## config.mk

```make
export PLATFORM = ihp-sg13g2
export DESIGN_NAME = simple_bus_seq
export DESIGN_NICKNAME = d
export VERILOG_FILES = /design/src/rtl/simple_bus_seq.sv
export SDC_FILE = /design/constraint.sdc
export NUM_CORES = 1
export LEC_CHECK = 0
export ABC_CLOCK_PERIOD_IN_PS = 1400
export BUFFER_PORTS_ARGS = -buffer_cell sg13g2_buf_2
export CORE_MARGIN = 25
export CORE_UTILIZATION = 38
export DETAILED_ROUTE_END_ITERATION = 12
export SLEW_MARGIN = 20
export SYNTH_ARGS = -nofsm -noshare
export SYNTH_HDL_FRONTEND = slang
export SYNTH_SLANG_ARGS = --single-unit
```

## constraint.sdc

```tcl
create_clock -name clk -period 1.4 [get_ports clk]
set_clock_uncertainty 0.2 [all_clocks]
set_input_delay 0 -clock clk [delete_from_list [all_inputs] [get_ports clk]]
set_output_delay 0 -clock clk [all_outputs]
set_load 0.05 [all_outputs]
```

## src/rtl/simple_bus_seq.sv

```systemverilog
// Queued command sequencer: commands enter a FIFO, run a cycle counter each, then pulse done.
// Optional macro SIMPLE_BUS_CMD_LEN_EN: per-command run length taken from the command value.
module simple_bus_seq #(
  parameter int unsigned CMD_W      = 4,
  parameter int unsigned FIFO_DEPTH = 4,
  parameter int unsigned CNT_W      = 4,
  parameter int unsigned CNT_MAX    = 15
) (
  input  logic                          clk,
  input  logic                          rst_,
  input  logic                          en,
  input  logic [CMD_W-1:0]              cmd,
  output logic                          rdy,
  output logic                          busy,
  output logic                          done,
  output logic [CMD_W-1:0]              done_cmd,
  output logic [$clog2(FIFO_DEPTH):0]   fifo_cnt,
  output logic                          overflow
);

  localparam int unsigned PTR_W  = $clog2(FIFO_DEPTH);
  localparam int unsigned FCNT_W = PTR_W + 1;

  typedef enum logic [1:0] {
    IDLE = 2'd0,
    RUN  = 2'd1,
    DONE = 2'd2
  } state_t;

  state_t             state, state_nxt;
  logic [CNT_W-1:0]   cnt, cnt_nxt;
  logic [CNT_W-1:0]   limit;
  logic [CMD_W-1:0]   cmd_ff;
  logic [CMD_W-1:0]   mem [FIFO_DEPTH];
  logic [PTR_W-1:0]   wr_ptr, rd_ptr;
  logic [FCNT_W-1:0]  fcnt_nxt;
  logic               full, empty, push, pop;

  assign full  = (fifo_cnt == FCNT_W'(FIFO_DEPTH));
  assign empty = (fifo_cnt == '0);
  assign push  = en && !full;

`ifdef SIMPLE_BUS_CMD_LEN_EN
  assign limit = CNT_W'(cmd_ff);
`else
  assign limit = CNT_W'(CNT_MAX);
`endif

  // Next-state, counter and pop decision
  always_comb begin
    state_nxt = state;
    cnt_nxt   = cnt;
    pop       = 1'b0;
    case (state)
      IDLE: begin
        if (!empty) begin
          pop       = 1'b1;
          cnt_nxt   = '0;
          state_nxt = RUN;
        end
      end
      RUN: begin
        if (cnt == limit) state_nxt = DONE;
        else              cnt_nxt   = cnt + CNT_W'(1);
      end
      DONE:    state_nxt = IDLE;
      default: state_nxt = IDLE;
    endcase
  end

  // Occupancy after this cycle's push/pop
  always_comb begin
    fcnt_nxt = fifo_cnt;
    case ({push, pop})
      2'b10:   fcnt_nxt = fifo_cnt + FCNT_W'(1);
      2'b01:   fcnt_nxt = fifo_cnt - FCNT_W'(1);
      default: fcnt_nxt = fifo_cnt;
    endcase
  end

  // Queue storage needs no reset; occupancy gates every read
  always_ff @(posedge clk) begin
    if (push) mem[wr_ptr] <= cmd;
  end

  always_ff @(posedge clk) begin
    if (rst_) begin
      state    <= IDLE;
      cnt      <= '0;
      cmd_ff   <= '0;
      wr_ptr   <= '0;
      rd_ptr   <= '0;
      fifo_cnt <= '0;
      overflow <= 1'b0;
      rdy      <= 1'b1;
      busy     <= 1'b0;
      done     <= 1'b0;
      done_cmd <= '0;
    end else begin
      state    <= state_nxt;
      cnt      <= cnt_nxt;
      fifo_cnt <= fcnt_nxt;
      if (push) wr_ptr <= wr_ptr + PTR_W'(1);
      if (pop) begin
        rd_ptr <= rd_ptr + PTR_W'(1);
        cmd_ff <= mem[rd_ptr];
      end
      if (en && full) overflow <= 1'b1;
      // Status outputs are registered from the next-state values
      rdy  <= (fcnt_nxt != FCNT_W'(FIFO_DEPTH));
      busy <= (state_nxt != IDLE);
      done <= (state_nxt == DONE);
      if (state_nxt == DONE) done_cmd <= cmd_ff;
    end
  end

endmodule
```

=== After elaboration in Yosys (flattened, before gate mapping) ===
Memory sizes are Yosys's and may differ from the RTL's. A register that Yosys moved wholly into a read port is not among the register bits.
Index checks and enable logic that the tools add are counted.

* Register bits after elaboration: 21
* Memory bits (writable): 16
* Input port bits: 7
* Output and inout bits: 11
* Logic and storage cells: 44
* Memories kept: 1

* Add/subtract/negate cells: 5
* Equal/unequal tests: 9
* Mux-type cells: 11
* Reductions and logical operators: 8

{| class="wikitable"
|+ Memory list
! name !! words !! bits a word !! rd ports !! clocked after memory_dff !! write ports !! line !! source
|-
| mem || 4 || 4 || 1 || 1 || 1 || 34 || <nowiki>logic [CMD_W-1:0] mem [FIFO_DEPTH];</nowiki>
|}

{| class="wikitable"
|+ Operators by type and width
! kind !! number
|-
| $mux 4 || 2
|-
| $pmux 4 s2 || 1
|-
| $pmux 3 s2 || 1
|-
| $add 2x1->2 const B || 2
|-
| $add 4x1->4 const B || 1
|-
| $eq 2x1->1 const B || 2
|-
| $eq 2x2->1 const B || 2
|-
| $eq 4x4->1 const B || 1
|-
| $mux 1 || 4
|-
| $mux 2 || 2
|-
| $ne 2x2->1 const B || 2
|-
| $pmux 2 s2 || 1
|-
| $reduce_bool 2->1 || 2
|-
| $add 3x1->3 const B || 1
|-
| $eq 3x3->1 const B || 1
|-
| $logic_not 3->1 || 1
|-
| $ne 3x3->1 const B || 1
|-
| $reduce_and 3->1 || 1
|-
| $sub 3x1->3 const B || 1
|-
| $logic_and 1x1->1 || 2
|-
| $logic_not 2->1 || 1
|-
| $logic_not 1->1 || 1
|}

=== Depth between registers and ports, before layout ===
Gate-level depths: netlist (run 1).

* Depth after elaboration: 6
* Gate-level depth with buffers: 6
* Mapped depth without buffers: 4

=== Least setup slack after synthesis (run 1) ===
Ideal clock, no wire load.

* Kind: register to register
* Start: register fifo_cnt[1]
* End: memory mem[0][0]
* Library setup time: 122 ps
* Arrival: 1013 ps
* Required time: 1078 ps
* Path slack: 65 ps
* Stages on the path, launching flop included: 6
* Path buffers: 1
* Clock period less this slack: 1335 ps
* Path through: dfrbpq_1 nand2b_2 o21ai_1 buf_4 nor3_2 mux2_1

* Cells in the longest elaborated chain, start to end: 5

{| class="wikitable"
|+ Ends and longest elaborated chain
! element !! line !! source
|-
| start, declared || 17 || <nowiki>output logic [$clog2(FIFO_DEPTH):0] fifo_cnt,</nowiki>
|-
| start signal, assigned || 102 || <nowiki>fifo_cnt <= fcnt_nxt;</nowiki>
|-
| $eq 3x3->1 || 39 || <nowiki>assign full = (fifo_cnt == FCNT_W'(FIFO_DEPTH));</nowiki>
|-
| $logic_not 1->1 || 41 || <nowiki>assign push = en && !full;</nowiki>
|-
| $logic_and 1x1->1 || 41 ||
|-
| $mux 1 || 83 || <nowiki>if (push) mem[wr_ptr] <= cmd;</nowiki>
|-
| $mux 1 (not written as such) || 83 ||
|-
| end, declared || 34 ||
|}

Every way passes these cells.

=== Final worst setup path (run 1) ===
* Start: register fifo_cnt[1]
* End: memory mem[1][2]

The elaborated chain is that of the path after synthesis.

==> impl.org, run 1 <==
** Run status
- Run status :: completed

** GRT
- The number of global-route vias before repair came to 1,340.
- Number of antenna violations at the first check in global routing :: 0
- After global routing the overflow that remains totals 0.
- Entering global routing, the biggest net connects 9 pins.
- Global routing used around 3.4% of the available tracks.
- Wire length of the first global-routing pass :: 7.91 mm

** Worst setup path
- Category of the worst setup path capture point :: flip-flop
- Cells on worst reg2reg path :: 4
- Crit path buf inv count :: 0
- The startpoint identified for the worst register-to-register timing path is fifo_cnt[1].
- Worst path required time :: 1310 ps
- Largest stage delay, worst path :: 280 ps
- The worst register-to-register path has a setup slack of about 180 ps.
- List of cells traversed by the critical path :: nand2b_2 -> o21ai_1 -> nor2b_2 -> mux2_1
- The slowest stage of the critical path belongs to the cell o21ai_1.
- By startpoint and endpoint, the worst setup path is classified as reg2reg.
- Of all nets on the critical path, the largest fanout is 5.
- The endpoint identified for the worst register-to-register timing path is mem[1][2].
- Among cell families on the critical path, the largest total delay comes from simple AND/OR/NAND/NOR gates.
- STA puts the critical path data arrival time at ~1100 ps.
- Kind of start point of the critical path :: flip-flop

** Logic synthesis
- Per-instance average area after synthesis :: approximately 20 µm²
- Leading area contributor after synthesis :: dfrbpq_1
- By area the synthesized netlist is led by dfrbpq_1 57%, mux2_1 8.9%, a21oi_1 4.5%.
- Count leader, synth :: dfrbpq_1
- Post-synth top area share :: 56.7%
- Most instantiated flip-flop cell in the synthesis netlist :: dfrbpq_1
- Counting distinct cell types in the post-synthesis netlist gives 32.
- Cell area after technology mapping :: roughly 0.0035 mm²
- Number of synthesized register bits :: 40
- Cell types with the highest counts after synthesis :: 40 x dfrbpq_1, 17 x a21oi_1, 17 x mux2_1
- Syn Inst Count :: approximately 170
- Portion of the post-synthesis area used by sequential elements :: 56.7%
- For this run, the number of Yosys warnings is 1.

** Worst hold path
- Worst Hold Path Cells :: 3
- The path with the worst hold slack has its endpoint at state[0].
- Launch point of the worst hold path :: rst_
- Worst hold-check path type :: in2reg

** Detailed routing
- The count of nets left with antenna violations once routing finished came out at 0.
- The first TritonRoute pass finished after 4 iterations.
- For this block, the initial DRC count from the detailed router was 30.
- Drt wl/cell :: about 20 µm
- Routed wire length :: 4.90 mm
- Detailed routing inserted a total of about 1,300 vias.
- In the routed design, unresolved DRC markers number 0.
- Dividing the detail-routed via count by the number of cells gives 5.36.

** CTS
- Clock Tree Buf Depth :: 2
- Skew-Pair Late Insertion Delay :: 230 ps
- After clock tree synthesis, the clock-pin slew on the worst setup and hold paths is approximately 40 ps.
- After clock tree synthesis, the setup repair step added 0 buffers.
- # clock sinks :: 40
- Cts bufs inserted :: 9
- Clock root buffer :: buf_4
- Total number of H-tree levels :: 3
- Clock tree from TritonCTS :: built

** Layout
- Storage element area :: 0.00196 mm²
- 0 antenna diodes ended up in the layout.
- Share of cells above drive strength 1 :: about 14%
- Summing all multi-input logic gate instances after layout gives about 0.0014 mm².
- At the end of the flow, the number of nets in the layout was between 200 and 300.
- Utilization after layout :: between 40% and 50%
- The filler cells instantiated in the layout total ~500.
- Relative to the synthesized area, the layout overhead comes to 18.8%.

** STA
- After layout, the worst path uses roughly 90% of the clock period.
- Summed over all failing endpoints, the final setup total negative slack is 0 ps.
- Number of failing hold endpoints at the final stage :: 0
- For the pin with the worst max-slew slack, the measured transition is approximately 320 ps.
- Setup repair after global routing left no endpoint under its margin.
- Measured against its own limit, the worst slew margin works out to between 80% and 90%.
- Tmin final :: between 1000 and 1500 ps
- Max-fanout violation count :: 0
- For this run, the top clock speed supported by timing is between 0.8 and 0.9 GHz.
- Setup-failing EPs final :: 0
- Fin. max-slew vios :: 0

** Run
- Max-cap violations in this run came to 0.

** Power
- Pwr/cell area :: ~650 mW/mm²
- Across the VDD grid, the largest voltage drop is approximately 0.0086 V.
- Summed over all cells, the static leakage comes to a little under 300 nW.

** Floorplanning
- Area of the core region :: ~0.0086 mm²
- Die extent in y :: roughly 150 µm
- After floorplanning, the core was divided into 24 placement rows.
- In this run the count of I/O pins placed on the die edge is 18.
- Across the placement rows, the number of tap cells is 0.
- Measured along the x axis, the die boundary spans roughly 150 µm.
- The initial utilization of the core area, before any placement, comes to between 40% and 50%.
- The floorplan step defined a die boundary enclosing ~0.021 mm².

** Place
- Final weighted congestion in routability-driven placement :: ~0.46
- The HPWL after detailed placement is about 3.7 mm.
- The count of buffers added on input and output ports is 17.
-- layout by cell type, fill, tap and decap left out, drive strengths merged --
| cell | instances |
|---|---|
| a21oi | 17 |
| a221oi | 1 |
| a22oi | 2 |
| and2 | 2 |
| and3 | 1 |
| and4 | 2 |
| buf | 37 |
| dfrbpq | 40 |
| dlygate4sd3 | 6 |
| inv | 5 |
| mux2 | 17 |
| mux4 | 4 |
| nand2 | 15 |
| nand2b | 5 |
| nand3 | 5 |
| nand4 | 1 |
| nor2 | 13 |
| nor2b | 4 |
| nor3 | 5 |
| nor4 | 2 |
| o21ai | 14 |
| or2 | 2 |
| or3 | 1 |
| tiehi | 40 |
| xnor2 | 2 |
| xor2 | 1 |
-- what timing repair did --
item / CTS / global route
endpoints found under the setup margin: 0 / 0
endpoints found under the hold margin: 35 / 0
resized for setup: 0 / 0
hold buffers: 6 / 0
-- kinds of logic after synthesis --
logic type / count (synthesis) / synth area share [%]
and+or+nand+nor: 58 / 15.8
buffers and inverters: 14 / 3.57
muxes: 21 / 13.3
other: 1 / 0.210
xor gates and xnor gates: 3 / 1.26
AOI/OAI and AO/OA: 34 / 9.18
DFF: 40 / 56.7
-- stage by stage --
step	std cells	power (W)	hold slack (ps)	area [µm²]	setup slack, ps
4_1_cts	244	0.00268	72.3	4110	152
6_report	244	0.00266	82.5	4110	176
3_5_place_dp	229	0.00219	-51.3	3880	173
2_1_floorplan	210	0.00213	-80.4	3740	65.4
3_3_place_gp	229	0.00219	-47.2	3880	174
5_1_grt	244	0.00277	79.0	4110	69.4
-- cell type report --
cell class | count | share of cell area [%]
clock buffers | 9 | 3.18
multi-input cells | 116 | 33.3
repair buffers | 34 | 8.08
inverters | 5 | 0.663
flip-flops and latches | 40 | 47.7
tie cells | 40 | 7.07
-- routing by layer --
| metal | share of wire [%] | routed length, µm | track usage [%] |
|---|---|---|---|
| Metal5 | 0 | 0 | 0 |
| Metal4 | 0.69 | 34 | 0 |
| Metal3 | 47 | 2320 | 5.60 |
| Metal2 | 52 | 2550 | 8.16 |
-- where the power goes --
part / switching [W] / internal [W] / total, W
Sequential: 0.0000783 / 0.00178 / 0.00186
Combinational: 0.000139 / 0.000184 / 0.000323
Clock: 0.000242 / 0.000235 / 0.000477
-- how the worst max path moves through the flow --
stage | from | slack, ps | cells after the start | endpoint
final | fifo_cnt[1] | 180 | 4 | mem[1][2]
after global routing | fifo_cnt[1] | 70 | 4 | mem[3][3]
after CTS | fifo_cnt[1] | 150 | 4 | mem[1][2]
after detailed placement | fifo_cnt[1] | 170 | 4 | mem[3][3]
after global placement | fifo_cnt[1] | 170 | 4 | mem[3][1]
after floorplan | fifo_cnt[1] | 70 | 5 | mem[0][0]
-- state kept, by name (all words and copies together) (netlist names) --
register	count
mem	16
cmd_ff	4
cnt	4
done_cmd	4
fifo_cnt	3
rd_ptr	2
wr_ptr	2
busy	1
done	1
overflow	1
rdy	1
state	1
-- worst reg2reg max path: stages (launching register included) --
cell and delay [ps]:
dfrbpq_1 170, nand2b_2 120, o21ai_1 280, nor2b_2 170, mux2_1 170
(Power assumes the default switching activity.)
==> run 2, diff against run 1 <==
- BUFFER_PORTS_ARGS: -buffer_cell sg13g2_buf_2 -> -buffer_cell sg13g2_buf_1
- PLACE_DENSITY_LB_ADDON: not set -> 0.05
==> impl.org, run 2 (same netlist as run 1, synthesis figures left out) <==
** STA
- Fin. max-slew vios :: 0 (unchanged)
- The max-slew headroom at the worst pin came to 88.4% (was 87.2%).
- Final period utilization :: 87.8% (was 87.5%)
- The setup violation total in the final timing report is 0 (unchanged).
- Timing-limited maximum frequency :: 0.814 GHz (was 0.817 GHz)
- The worst path setup slack after routing is 171 ps (was 176 ps).
- Unrepaired setup endpoints after global routing :: false (unchanged)
- The sum of negative setup slack came to 0 ps (unchanged).
- The final-report hold violation count was 0 (unchanged).
- The max-fanout violation count was 0 (unchanged).
- The final critical path time including I/O delays and setup was 1230 ps (was 1220 ps).
- The slew of the pin with the lowest slew margin is 291 ps (was 322 ps).

** Layout
- Final-layout fill cell count :: 517 (was 501)
- The fraction of layout cells with a size suffix above 1 was 6.97% (was 13.9%).
- Max reg flops :: 16 (unchanged)
- Top library cells by usage in the layout, fill and taps aside :: 40 x dfrbpq_1, 40 x tiehi, 28 x buf_1, 17 x mux2_1, 17 x a21oi_1 (was 40 x dfrbpq_1, 40 x tiehi, 17 x mux2_1, 17 x a21oi_1, 17 x buf_2)
- Synth-to-layout area growth :: 17.9% (was 18.8%)
- Area of the multi-input gates :: 0.00137 mm² (unchanged)
- The final cell utilization of the core was 47.5% (was 47.9%).
- The register cell area after layout is 0.00196 mm² (unchanged).
- Most flop-heavy register :: mem (unchanged)
- N_diodes :: 0 (unchanged)
- The final net count was 253 (unchanged).

** Detailed routing
- The Metal4 wire length came to 47 µm (was 34 µm).
- Post-route Metal2 wirelength :: 2.79 mm (was 2.55 mm)
- The iteration-0 DRC count of the detailed router was 89 (was 30).
- The final wirelength is 5.14 mm (was 4.90 mm).
- DRC Markers :: 0 (unchanged)
- Routed wl Metal3 :: 2.31 mm (was 2.32 mm)
- Number of vias after detailed routing :: 1,341 (was 1,308)
- Drt wl/cell :: 21.1 µm (was 20.1 µm)
- The detailed-router iteration count before antenna repair is 4 (unchanged).
- The residual antenna-violating net count after detailed routing was 0 (unchanged).
- The post-detailed-route via-to-cell ratio is 5.50 (was 5.36).

** Power
- Pleak :: 296 nW (was 297 nW)
- Worst IR drop on VDD :: 0.00436 V (was 0.00864 V)
- Pwr/cell area :: 651 mW/mm² (was 648 mW/mm²)

** Run status
- Run status: completed (unchanged).

** Worst setup path
- The highest net fanout along the worst path was 7 (was 5).
- Worst path required time :: 1310 ps (about the same)
- Setup CP Type :: in2reg (was reg2reg)
- The kind of launch point of the worst setup path is a primary input (was flip-flop).
- Category of the worst setup path capture point :: flip-flop (unchanged)
- Largest stage delay, worst path :: 350 ps (was 280 ps)
- The critical path data arrival time was 1140 ps (about the same).
- The cell with the largest stage delay on the worst path is dlygate4sd3_1 (was o21ai_1).
- List of cells traversed by the critical path :: dlygate4sd3_1 -> buf_1 -> o21ai_1 -> nor3_2 -> mux2_1 (was nand2b_2 -> o21ai_1 -> nor2b_2 -> mux2_1)

** Floorplanning
- Overall die width :: 145 µm (unchanged)
- The die height is 145 µm (unchanged).
- Die footprint :: 0.0211 mm² (unchanged)
- Row count :: 24 (unchanged)
- The starting utilization of the core area was 40.3% (unchanged).
- The top-level I/O count came to 18 (unchanged).
- Area of the core region :: 0.00858 mm² (unchanged)
- The tap cell count was 0 (unchanged).

** CTS
- The largest buffer count on any clock path was 2 (unchanged).
- Cts bufs inserted :: 9 (unchanged)
- The number of buffers inserted to repair setup after CTS came to 0 (unchanged).
- The clock-pin slew on the worst setup and hold paths came to 40 ps (about the same).
- The CTS H-tree depth is 3 (unchanged).
- Skew-Pair Late Insertion Delay :: 220 ps (was 230 ps)
- Clock root buffer :: buf_4 (unchanged)
- # clock sinks :: 40 (unchanged)
- The CTS tree is built (unchanged).

** GRT
- The number of global-route vias before repair was 1,424 (was 1,340).
- Number of antenna violations at the first check in global routing :: 0 (unchanged)
- The pin count of the biggest net entering global routing was 9 (unchanged).
- The total global routing overflow is 0 (unchanged).
- Global-route total usage across every layer :: 3.65% (was 3.37%)
- The wire length of the first global-routing pass came to 8.58 mm (was 7.91 mm).

** Place
- Final weighted congestion in routability-driven placement :: 0.453 (was 0.461)
- The count of input and output buffers is 17 (unchanged).
- The pre-CTS setup slack was 186 ps (was 173 ps).
- DP HPWL :: 4.00 mm (was 3.66 mm)

** Worst hold path
- The type of the tightest min-delay check was reg2reg (was in2reg).

** Run
- Number of max-cap violations :: 0 (unchanged)
run 2: worst paths after layout:
path / depth (start not counted) / to / slack [ps] / start
worst max-delay path: 5 / mem[3][2] / 170 / en
worst min-delay path: 2 / overflow / 90 / overflow
worst max register to register: 3 / mem[3][2] / 190 / fifo_cnt[0]
worst min register to register: 2 / overflow / 90 / overflow
run 2: routing by layer:
metal   vias to the layer above  track usage, %  share of wire [%]
Metal2                      594            9.27                 54
Metal3                        6            5.73                 45
Metal1                      741               -                  -
Metal4                        0               0               0.91
Metal5                        -               0                  0
run 2: repair_timing:
| item | CTS | global route |
|---|---|---|
| hold buffers | 6 | 0 |
| resized for setup | 0 | 0 |
| hold endpoints to repair | 39 | 0 |
run 2: power by group:
part	total, W	internal [W]	switching (W)
Clock	0.000470	0.000235	0.000235
Combinational	0.000320	0.000181	0.000140
Sequential	0.00186	0.00178	0.0000790
Total	0.00265	0.00220	0.000453
run 2: layout make-up:
cell class	count	area share (%)
repair buffers	34	7.39
flip-flops and latches	40	48.1
clock buffers	9	3.20
tie cells	40	7.12
inverters	5	0.668
multi-input cells	116	33.6
run 2: worst max-delay path: cells and delay by family:
| kind | cells | cell delay, ps |
|---|---|---|
| AO/OA/AOI/OAI | 1 | 190 |
| buffers and inverters | 2 | 490 |
| multiplexers | 1 | 210 |
| AND/OR/NAND/NOR | 1 | 240 |
run 2: stage by stage:
step	hold WS, ps	power (W)	cell area (µm²)	cells
final	86.9	0.00265	4080	244
after global routing	100	0.00278	4080	244
after CTS	88.0	0.00269	4080	244
after detailed placement	4.69	0.00219	3850	229
after global placement	3.86	0.00219	3850	229
after floorplan	-80.4	0.00213	3740	210
